### src/rtl/sumador_pkg.sv
// ============================================================================
// Module : sumador_pkg
// Brief  : Shared FSM state type and sizing helpers for the serial adder.
// Rev    : 1.0  initial release
// ============================================================================
`default_nettype none

package sumador_pkg;

    typedef enum logic [1:0] {
        REPOSO  = 2'd0,
        SUMANDO = 2'd1,
        ENTREGA = 2'd2
    } estado_t;

    function automatic int ciclos(input int width, input int digitos);
        return width / digitos;
    endfunction

    // The counter must be able to represent CICLOS itself, hence the +1.
    function automatic int ancho_contador(input int width, input int digitos);
        return $clog2(ciclos(width, digitos) + 1);
    endfunction

endpackage

`default_nettype wire

### src/rtl/sumador_bloque.sv
// ============================================================================
// Module : sumador_bloque
// Brief  : Combinational ripple of DIGITOS full-adder cells; also exposes the
//          carry entering the top cell for signed-overflow detection.
// Rev    : 1.0  initial release
// ============================================================================
`default_nettype none

module sumador_bloque #(
    parameter int DIGITOS = 1
) (
    input  logic [DIGITOS-1:0] a,
    input  logic [DIGITOS-1:0] b,
    input  logic               cin,
    output logic [DIGITOS-1:0] s,
    output logic               cout,
    output logic               c_top
);

    // Each cell owns its carry nets so the chain is a set of distinct signals.
    for (genvar i = 0; i < DIGITOS; i++) begin : g_celda
        logic c_in;
        logic c_out;

        if (i == 0) begin : g_primero
            assign c_in = cin;
        end else begin : g_resto
            assign c_in = g_celda[i-1].c_out;
        end

        sumador_completo u_fa (
            .a    (a[i]),
            .b    (b[i]),
            .cin  (c_in),
            .cout (c_out),
            .s    (s[i])
        );
    end

    assign cout  = g_celda[DIGITOS-1].c_out;
    assign c_top = g_celda[DIGITOS-1].c_in;

endmodule

`default_nettype wire

### src/rtl/sumador_completo.sv
// ============================================================================
// Module : sumador_completo
// Brief  : Single-bit full-adder cell.
// Rev    : 1.0  initial release
// ============================================================================
`default_nettype none

module sumador_completo (
    input  logic a,
    input  logic b,
    input  logic cin,
    output logic cout,
    output logic s
);

    assign s    = a ^ b ^ cin;
    assign cout = (a & b) | (cin & (a ^ b));

endmodule

`default_nettype wire

### src/rtl/sumador_serie_param.sv
// ============================================================================
// Module : sumador_serie_param
// Brief  : Multi-cycle adder, DIGITOS bits per clock, valid/ready handshakes
//          on operands and result; result held until consumed.
// Rev    : 1.0  initial release
// ============================================================================
`default_nettype none

module sumador_serie_param
    import sumador_pkg::*;
#(
    parameter int WIDTH   = 8,
    parameter int DIGITOS = 1
) (
    input  logic             reloj,
    input  logic             reset_n,
    input  logic             inicio_valido,
    output logic             listo,
    input  logic [WIDTH-1:0] a,
    input  logic [WIDTH-1:0] b,
    input  logic             acarreo_ent,
    output logic             fin_valido,
    input  logic             fin_listo,
    output logic [WIDTH-1:0] suma,
    output logic             acarreo_sal,
    output logic             desborde
);

    if (WIDTH < 1 || DIGITOS < 1 || (WIDTH % DIGITOS) != 0) begin : g_param_error
        $error("sumador_serie_param: WIDTH must be a positive multiple of DIGITOS");
    end

    localparam int CICLOS    = ciclos(WIDTH, DIGITOS);
    localparam int ANCHO_CNT = ancho_contador(WIDTH, DIGITOS);

    estado_t                estado;
    estado_t                estado_sig;
    logic [WIDTH-1:0]       op_a;
    logic [WIDTH-1:0]       op_b;
    logic [WIDTH-1:0]       resultado;
    logic                   acarreo;
    logic [ANCHO_CNT-1:0]   contador;
    logic [DIGITOS-1:0]     tramo_suma;
    logic                   tramo_cout;
    logic                   tramo_c_top;
    logic                   aceptar;
    logic                   ultimo;

    assign listo      = (estado == REPOSO);
    assign fin_valido = (estado == ENTREGA);
    assign aceptar    = inicio_valido && listo;
    assign ultimo     = (estado == SUMANDO) && (contador == ANCHO_CNT'(CICLOS - 1));

    sumador_bloque #(
        .DIGITOS (DIGITOS)
    ) u_bloque (
        .a     (op_a[DIGITOS-1:0]),
        .b     (op_b[DIGITOS-1:0]),
        .cin   (acarreo),
        .s     (tramo_suma),
        .cout  (tramo_cout),
        .c_top (tramo_c_top)
    );

    always_ff @(posedge reloj or negedge reset_n) begin
        if (!reset_n) begin
            estado <= REPOSO;
        end else begin
            estado <= estado_sig;
        end
    end

    always_comb begin
        estado_sig = estado;
        case (estado)
            REPOSO:  if (aceptar)   estado_sig = SUMANDO;
            SUMANDO: if (ultimo)    estado_sig = ENTREGA;
            ENTREGA: if (fin_listo) estado_sig = REPOSO;
            default:                estado_sig = REPOSO;
        endcase
    end

    // Partial sums accumulate MSB-first; the final slice is merged directly
    // into the output register so only WIDTH-DIGITOS bits need storing.
    if (DIGITOS < WIDTH) begin : g_acum
        logic [WIDTH-DIGITOS-1:0] acum;

        assign resultado = {tramo_suma, acum};

        always_ff @(posedge reloj or negedge reset_n) begin
            if (!reset_n) begin
                acum <= '0;
            end else if (estado == SUMANDO) begin
                acum <= resultado[WIDTH-1:DIGITOS];
            end
        end
    end else begin : g_sin_acum
        assign resultado = tramo_suma;
    end

    always_ff @(posedge reloj or negedge reset_n) begin
        if (!reset_n) begin
            op_a        <= '0;
            op_b        <= '0;
            acarreo     <= 1'b0;
            contador    <= '0;
            suma        <= '0;
            acarreo_sal <= 1'b0;
            desborde    <= 1'b0;
        end else if (aceptar) begin
            op_a     <= a;
            op_b     <= b;
            acarreo  <= acarreo_ent;
            contador <= '0;
        end else if (estado == SUMANDO) begin
            op_a     <= op_a >> DIGITOS;
            op_b     <= op_b >> DIGITOS;
            acarreo  <= tramo_cout;
            contador <= contador + ANCHO_CNT'(1);
            if (ultimo) begin
                suma        <= resultado;
                acarreo_sal <= tramo_cout;
                desborde    <= tramo_c_top ^ tramo_cout;
            end
        end
    end

endmodule

`default_nettype wire

### config.mk
export PLATFORM = ihp-sg13g2
export DESIGN_NAME = sumador_serie_param
export DESIGN_NICKNAME = d
export VERILOG_FILES = /design/src/rtl/sumador_pkg.sv /design/src/rtl/sumador_bloque.sv /design/src/rtl/sumador_completo.sv /design/src/rtl/sumador_serie_param.sv
export SDC_FILE = /design/constraint.sdc
export NUM_CORES = 1
export LEC_CHECK = 0
export ABC_AREA = 1
export BUFFER_PORTS_ARGS = -buffer_cell sg13g2_buf_2
export CORE_AREA = 24 24 105 108
export DETAILED_ROUTE_END_ITERATION = 10
export DIE_AREA = 0 0 129 132
export PLACE_DENSITY = 0.82
export SETUP_SLACK_MARGIN = 0.2
export SLEW_MARGIN = 20
export SYNTH_ARGS = -nofsm -noshare
export SYNTH_HDL_FRONTEND = slang
export SYNTH_HIERARCHICAL = 1
export SYNTH_SLANG_ARGS = --single-unit
### constraint.sdc
create_clock -name reloj -period 1.5 [get_ports reloj]
set_input_delay 0.15 -clock reloj [delete_from_list [all_inputs] [get_ports reloj]]
set_output_delay 0.15 -clock reloj [all_outputs]
set_load 0.05 [all_outputs]
* Word-level counts from Yosys, hierarchy flattened
Index checks and enable logic that the tools add are counted.
** Cells by class
- Shifts and indexed selects :: 0
- Reduce and logical (&&, ||, !) cells :: 6
- Mux-type cells :: 12
- Eq/ne operators :: 6
- $add $sub $neg :: 1
- $mul :: 0
- $lt $le $gt $ge :: 0
- Bitwise operators :: 7
- Divide/modulo/power cells :: 0
** Operators with widths (number)
- two-way mux 8 bit :: 4
- two-way mux 4 bit :: 2
- two-way mux 2 bit :: 3
- one-hot mux 2 bit (3 select lines) :: 1
- AND reduction 3 bit :: 2
- adder 4 x 1 -> 4 bit, second input constant :: 1
- equality test 4 x 3 -> 1 bit, second input constant :: 1
- inequality test 2 x 1 -> 1 bit, second input constant :: 2
- XOR 1 bit :: 3
- bitwise AND 1 bit :: 2
- equality test 2 x 1 -> 1 bit, second input constant :: 1
- equality test 2 bit, second input constant :: 1
- logical AND 1 bit :: 2
- zero test 2 bit :: 1
- two-way mux 1 bit :: 2
- inequality test 2 bit, second input constant :: 1
- nonzero test 2 bit :: 1
- NOT 1 bit :: 1
- OR 1 bit :: 1
** Word-level totals
- Register bits :: 40
- ROM bits :: 0
- Word-level logic and storage cells :: 41
- Memories kept :: 0
- Memory bits (writable) :: 0
- Latch bits :: 0

* Depth between registers and ports, before layout
Gate-level depths: netlist of the first run.
- Depth after elaboration :: 5
- Depth in mapped cells :: 7

* Cells and area by module
The synthesis of the first run kept the hierarchy.
** By module, submodules not included
- sumador_serie_param :: times used 1, sequential area each 1959.6 sq um, area an instance 3340.3 sq um, cells an instance 191
- sumador_completo :: times used 1, sequential area each 0.0 sq um, area an instance 88.9 sq um, cells an instance 11
- sumador_bloque :: times used 1, sequential area each 0.0 sq um, area an instance 7.3 sq um, cells an instance 1

* Least setup slack after synthesis of the first run
No wires, ideal clock.
- Path kind :: register to register
- Start point :: reg estado[0]
- End point :: reg op_b[0]
- Clock period less this slack :: 0.941 ns
- Path slack :: 0.559 ns
- Stages on the path, launching flop included :: 8
- Data arrival time :: 0.820 ns
- Cell sequence :: dfrbpq_1 > nor2_2 > nand2_2 > nand2_2 > inv_4 > buf_16 > nand2_2 > nand2_2
** Between the ends
- Longest elaborated chain between the ends :: 3
- Elaborated cells between the ends (all ways) :: 5
** RTL lines
- start: declaration :: line sumador_serie_param.sv:36 : estado_t estado;
- start signal: assignment :: line sumador_serie_param.sv:69 : estado <= estado_sig;
- zero test 2 bit (*) :: line sumador_serie_param.sv:49 : assign listo = (estado == REPOSO);
- net listo :: line sumador_serie_param.sv:18 : output logic listo,
- logical AND 1 bit (*) :: line sumador_serie_param.sv:51 : assign aceptar = inicio_valido && listo;
- two-way mux 8 bit or nonzero test 2 bit (tied branches)
- end signal: assignment :: line sumador_serie_param.sv:117 : op_b <= op_b >> DIGITOS;
- end: declaration :: line sumador_serie_param.sv:39 : logic [WIDTH-1:0] op_b;
Mark *: on every way through the listed nets, which the timed path passes. The rest lies on a longest branch.
A chain may end at the register's enable or synchronous reset.

* Final worst setup path of the first run
- Start point :: reg estado[0]
- End point :: reg op_b[2]
** Between the ends
- Longest elaborated chain between the ends :: 3
- Elaborated cells between the ends (all ways) :: 5
** RTL lines (line)
- zero test 2 bit :: sumador_serie_param.sv:49
- logical AND 1 bit :: sumador_serie_param.sv:51
- two-way mux 8 bit or nonzero test 2 bit (tied branches)
Several ways; a longest one is shown, not always the timed one.

==> impl_metrics.ini, run 1 <==
[outcome]
outcome = completed

[logic_synthesis]
synth.top_cells.by_area = dfrbpq_1 57%, nand2_1 8.9%, nand2_2 8.2%, a21oi_1 5.3%, nor2b_1 3.7%
yosysSeqAreaShare_pct = 57.0
ys_ff_latch = 40
synthesis.nets = 224
syn_area_um2 = 3440
synth_top_area_share_pct = 57.0
synthCells = 203
syn_avg_cell_area_um2 = 16.9
synth_cell_type_count = 21
yosysWarnings = 5
yosys.area.top_type = dfrbpq_1

[setup_path]
crit_arrival_ps = 1120
end_kind = flop
worstSetupEndpoint = op_b[2]$_DFFE_PN0P_
startpoint_type = flop
cp.required_ps = 1600
reg2reg_slack_ps = 490
crit_fanout = 8
worstSetupPathType = reg2reg
r2r-start = estado[0]$_DFFE_PN0P_
reg2reg_to = op_b[2]$_DFFE_PN0P_
startpoint = estado[0]$_DFFE_PN0P_
rr_worst_depth = 7

[clocking]
postCtsHoldBufs = 0
cts.sinks = 40
cts_tree = built
clk_pin_slew_ps = 40
cts_setup_buffers = 0
cts_root_buffer = buf_4
cts.repair.resized = 0
clockBufferDepth = 2
cts_buffers = 9
htree_levels = 3
clk_latency_ps = 220

[power]
powerDensity_nw_per_um2 = 1050
power_switching_mw = 1.22
seq_power_share_pct = 56.8
power_leakage_nw = 176
ir_worst_vdd_uv = 5990
p_clk_share_pct = 10.8
combPwrFrac_pct = 32.4
p_sw_share_pct = 30.2
p_int_mw = 2.82

[global_route]
grt_max_degree = 9
grt_pass1_wl_um = 8450
antenna_found_initial = 0
grt-ovfl-total = 0
track_usage_pct = 4.52
grt_pass1_vias = 1443

[finish]
fin_nets = 275
syn_to_final_growth_pct = 11.7
final_core_util_pct = 60.0
n_antenna_cell = 0
drive_above_1_share_pct = 29.4
finalInstanceArea_um2 = 3840
fillCellCount = 358

[route]
drt-total-wl_um = 5290
wire_per_inst_um = 21.0
viasPerCell = 5.20
drc = 0
drt-pass1-iter-count = 4
final_antenna_net_count = 0
vias = 1310
drtIter0Drc = 48

[floorplan]
rows = 21
die_area_um2 = 17000
ios = 33
die_x_um = 129
num_tap_cells = 0
core_region_area_um2 = 6400
start_util_pct = 53.7
die_h_um = 132

[sta]
slew_viol_final = 0
rsz0062_at_grt = false
fin_skew_ps = 5.02
maxSlewHeadroom_pct = 90.9
fin_hold_ws_ps = 92.2
setup_violations = 0
tightest_slew_ps = 229
setup_tns_ps = 0
finalWorstSetupSlack_ps = 487
drv_fanout = 0
fin_crit_sh_pct = 67.6
max_freq_ghz = 0.987
fin_crit_ps = 1010
hold_viol = 0

[run]
drv_cap = 0

[min_path]
min_path_type = in2reg

[placed_design]
placed_area_um2 = 3710
numPortBuffers = 32
pre_cts_ws_ps = 497
dpl.hpwl_um = 4260
finalWeightedCongestion = 0.479
==> cells in the final DEF (no fill, tap or decap) <==
cell type	count
nor2b_1	14
nor2_1	8
nand3_1	13
inv_2	4
nor2_2	2
nand2b_1	3
inv_1	10
dfrbpq_1	40
xor2_1	1
mux2_1	1
buf_2	32
a21oi_1	20
buf_4	9
nand2_2	26
nand2_1	42
buf_1	17
inv_4	1
xnor2_1	1
o21ai_1	8
==> worst min path at each step <==
stage               depth (start not counted)                 from                  end
global placement                            2  suma[0]$_DFFE_PN0P_  suma[0]$_DFFE_PN0P_
finish                                      3                 a[7]  op_a[7]$_DFFE_PN0P_
detailed placement                          2  suma[0]$_DFFE_PN0P_  suma[0]$_DFFE_PN0P_
floorplan                                   0              reset_n  acarreo$_DFFE_PN0P_
global route                                3                 a[7]  op_a[7]$_DFFE_PN0P_
CTS                                         3                 a[7]  op_a[7]$_DFFE_PN0P_
==> power by group through the flow <==
stage	Sequential, mW	Clock, mW	Combinational, mW
6_report	2.29	0.436	1.31
5_1_grt	2.33	0.485	1.47
4_1_cts	2.30	0.450	1.32
3_5_place_dp	2.31	0	1.32
3_3_place_gp	2.30	0	1.28
2_1_floorplan	2.44	0	0.945
==> synthesized netlist by cell type (all sizes together) <==
cell / count
nor2b: 14
o21ai: 8
inv: 15
nand3: 13
nand2b: 3
xnor2: 1
nor2: 10
buf: 9
a21oi: 20
mux2: 1
xor2: 1
dfrbpq: 40
nand2: 68
==> kinds of logic after synthesis <==
logic type | synth area share [%]
AO/OA/AOI/OAI | 7.39
AND/OR/NAND/NOR | 27.3
flip-flops | 57.0
buffers and inverters | 6.86
multiplexers | 0.528
XOR/XNOR | 0.845
==> stage by stage <==
stage / total power, mW / std cells
3_5_place_dp: 3.63 / 243
3_3_place_gp: 3.58 / 243
4_1_cts: 4.07 / 252
6_report: 4.04 / 252
5_1_grt: 4.28 / 252
2_1_floorplan: 3.38 / 203
==> critical path, cell delays in order (launching register included) <==
cell and delay (ps):
dfrbpq_1 210, nor2_2 60, nand2_2 70, nand2_2 110
inv_4 80, buf_1 220, nand2_1 100, nand2_1 50
==> routing by layer <==
metal   up-vias  wire length (µm)  track usage [%]  share of wire, %
Metal1      772                 -                -                 -
Metal2      530              2770             10.4                52
Metal3        8              2500             7.85                47
Metal4        0                26                0              0.49
Metal5        -                 0                0                 0
==> layout make-up <==
type / count / area [µm²] / area share, %
multi-input cells: 139 / 1240 / 32.3
clock buffers: 9 / 131 / 3.40
flip-flops and latches: 40 / 1960 / 51.0
repair buffers: 49 / 414 / 10.8
inverters: 15 / 94.3 / 2.46
==> sequential cells by signal (all words and copies together), names as in the netlist <==
register,flops
acarreo_sal,1
suma,8
estado,2
op_b,8
contador,4
op_a,8
acarreo,1
g_acum.acum,7
desborde,1
Note: power is estimated with default switching activity, not from simulation.
==> run 2, diff against run 1 <==
--- a/config.mk
+++ b/config.mk
@@ -7,10 +7,10 @@
 export LEC_CHECK = 0
 export ABC_AREA = 1
 export BUFFER_PORTS_ARGS = -buffer_cell sg13g2_buf_2
-export CORE_AREA = 24 24 105 108
+export CORE_AREA = 24 24 108 111
 export DETAILED_ROUTE_END_ITERATION = 10
-export DIE_AREA = 0 0 129 132
-export PLACE_DENSITY = 0.82
+export DIE_AREA = 0 0 132 135
+export PLACE_DENSITY = 0.8
 export SETUP_SLACK_MARGIN = 0.2
 export SLEW_MARGIN = 20
 export SYNTH_ARGS = -nofsm -noshare
==> constraint.sdc (replaced) <==
create_clock -name reloj -period 0.82 [get_ports reloj]
set_input_delay 0.082 -clock reloj [delete_from_list [all_inputs] [get_ports reloj]]
set_output_delay 0.082 -clock reloj [all_outputs]
set_load 0.05 [all_outputs]
==> run 2 against run 1 <==
The run now ends with setup timing unresolved. Core utilization is 12 points higher. Die area grew 4.7%. Sequential power rose by 89%. Global-route usage grew 1.2 points. Worst setup slack got worse by 570 ps. Worst hold slack got worse by 43 ps. Critical path depth unchanged. Clock power grew 110%. Non-clock buffer count rose by 37. Largest cell class unchanged. Highest routed layer unchanged.
==> impl_metrics.ini, run 2 (synthesis results as in run 1) <==
[outcome]
outcome = complete, but fails checks
violations = setup timing

[setup_path]
crit_arrival_ps = 1020
worstSetupPathType = reg2reg
reg2reg_slack_ps = -80
crit_fanout = 3
startpoint_type = flop
rr_worst_depth = 7
cp.required_ps = 940
end_kind = flop

[sta]
maxSlewHeadroom_pct = 91.2
fin_crit_ps = 904
finalWorstSetupSlack_ps = -84.4
max_freq_ghz = 1.11
fin_skew_ps = 7.67
slew_viol_final = 0
fin_hold_ws_ps = 48.9
tightest_slew_ps = 221
hold_viol = 0
setup_violations = 30
drv_fanout = 0
rsz0062_at_grt = true
fin_crit_sh_pct = 110

[clocking]
htree_levels = 3
cts_root_buffer = buf_4
cts_buffers = 9
clk_pin_slew_ps = 50
cts.sinks = 40
cts_tree = built
clk_latency_ps = 230
clockBufferDepth = 2

[finish]
fin_nets = 312
final_common_cell = nand2_2
drive_above_1_share_pct = 59.2
mostFrequentLayoutCells = 51 x nand2_2, 27 x buf_1, 27 x buf_2, 27 x buf_8, 23 x dfrbpq_1
fillCellCount = 257
fin_cells = 292
top_regs = op_a (8), op_b (8), suma (8)
n_antenna_cell = 0
final_core_util_pct = 72.0
syn_to_final_growth_pct = 46.4

[route]
drtIter0Drc = 133
drt-pass1-iter-count = 4
final_antenna_net_count = 0
vias = 1757
wire_per_inst_um = 28.8
drt-total-wl_um = 8410
viasPerCell = 6.02
drc = 0

[min_path]
hold_depth = 3
min_path_type = in2reg

[floorplan]
die_area_um2 = 17800
num_tap_cells = 0
die_h_um = 135
core_region_area_um2 = 6990
die_x_um = 132
ios = 33
start_util_pct = 49.2
rows = 22

[global_route]
grt_pass1_wl_um = 11100
track_usage_pct = 5.76
grt_max_degree = 9
grt-ovfl-total = 0
grt_pass1_vias = 1615
antenna_found_initial = 0

[placed_design]
pre_cts_ws_ps = 10.5
numPortBuffers = 32
place_inst = 256
finalWeightedCongestion = 0.471
dpl.hpwl_um = 4640

[power]
power_leakage_nw = 184
powerDensity_nw_per_um2 = 2010
ir_worst_vdd_uv = 11200

[run]
drv_cap = 0
-- run 2: changes by cell type in the layout (fill, tap and decap cells not counted), moves of 8 or more --
cell,previous run,this run
nor2b_2,0,8
nor2b_1,14,6
a21oi_1,20,9
nand2_2,26,51
buf_1,17,27
buf_8,0,27
nand2_1,42,17
nor2_1,8,0
nor2_2,2,10
dfrbpq_2,0,17
dfrbpq_1,40,23
a21oi_2,0,11
-- run 2: stage by stage --
stage / area (µm²) / power, mW / TNS (ps)
floorplan: 3530 / 6.43 / -1370
global placement: 3980 / 7.01 / 0
detailed placement: 3980 / 7.09 / 0
CTS: 4730 / 9.28 / 0
global route: 5030 / 10.5 / -2080
finish: 5030 / 10.1 / -1080
-- run 2: critical path, stage by stage (launching register included) --
cell      delay [ps]
dfrbpq_2         210
inv_2             30
nand2_2           40
inv_2             30
o21ai_1          190
xor2_1           160
nand3_1           90
nand2_1           40
-- run 2: worst paths after layout --
check | startpoint | end
worst min register to register | op_a[4]$_DFFE_PN0P_ | op_a[4]$_DFFE_PN0P_
worst min-delay path | b[4] | op_b[4]$_DFFE_PN0P_
max in group asynchronous | reset_n | op_a[4]$_DFFE_PN0P_
worst max register to register | op_a[0]$_DFFE_PN0P_ | desborde$_DFFE_PN0P_
min in group asynchronous | reset_n | acarreo_sal$_DFFE_PN0P_
worst max-delay path | op_a[0]$_DFFE_PN0P_ | desborde$_DFFE_PN0P_
-- run 2: routing by layer --
metal | routed length (µm) | GRT usage, % | vias to the layer above
Metal1 | - | - | 855
Metal3 | 3110 | 7.44 | 61
Metal2 | 4960 | 16.9 | 841
Metal4 | 341 | 0 | 0
Metal5 | 0 | 0 | -
-- run 2: layout make-up --
cell class / count / area (µm²) / area share (%)
Timing Repair Buffer: 86 / 1330 / 26.4
Clock buffer: 12 / 152 / 3.03
Multi-Input combinational cell: 139 / 1450 / 28.8
Inverter: 15 / 109 / 2.16
Sequential cell: 40 / 1990 / 39.6
-- run 2: what timing repair did --
action / CTS / global route
hold buffers: 0 / 2
setup buffers: 12 / 10
endpoints found under the hold margin: 0 / 2
pin swaps: 6 / 8
gates resized for setup: 88 / 35
setup endpoints to repair: 52 / 52
-- run 2: where the power goes --
group          internal [mW]  switching, mW
Sequential              3.93          0.397
Clock                  0.443          0.461
Combinational           2.53           2.33
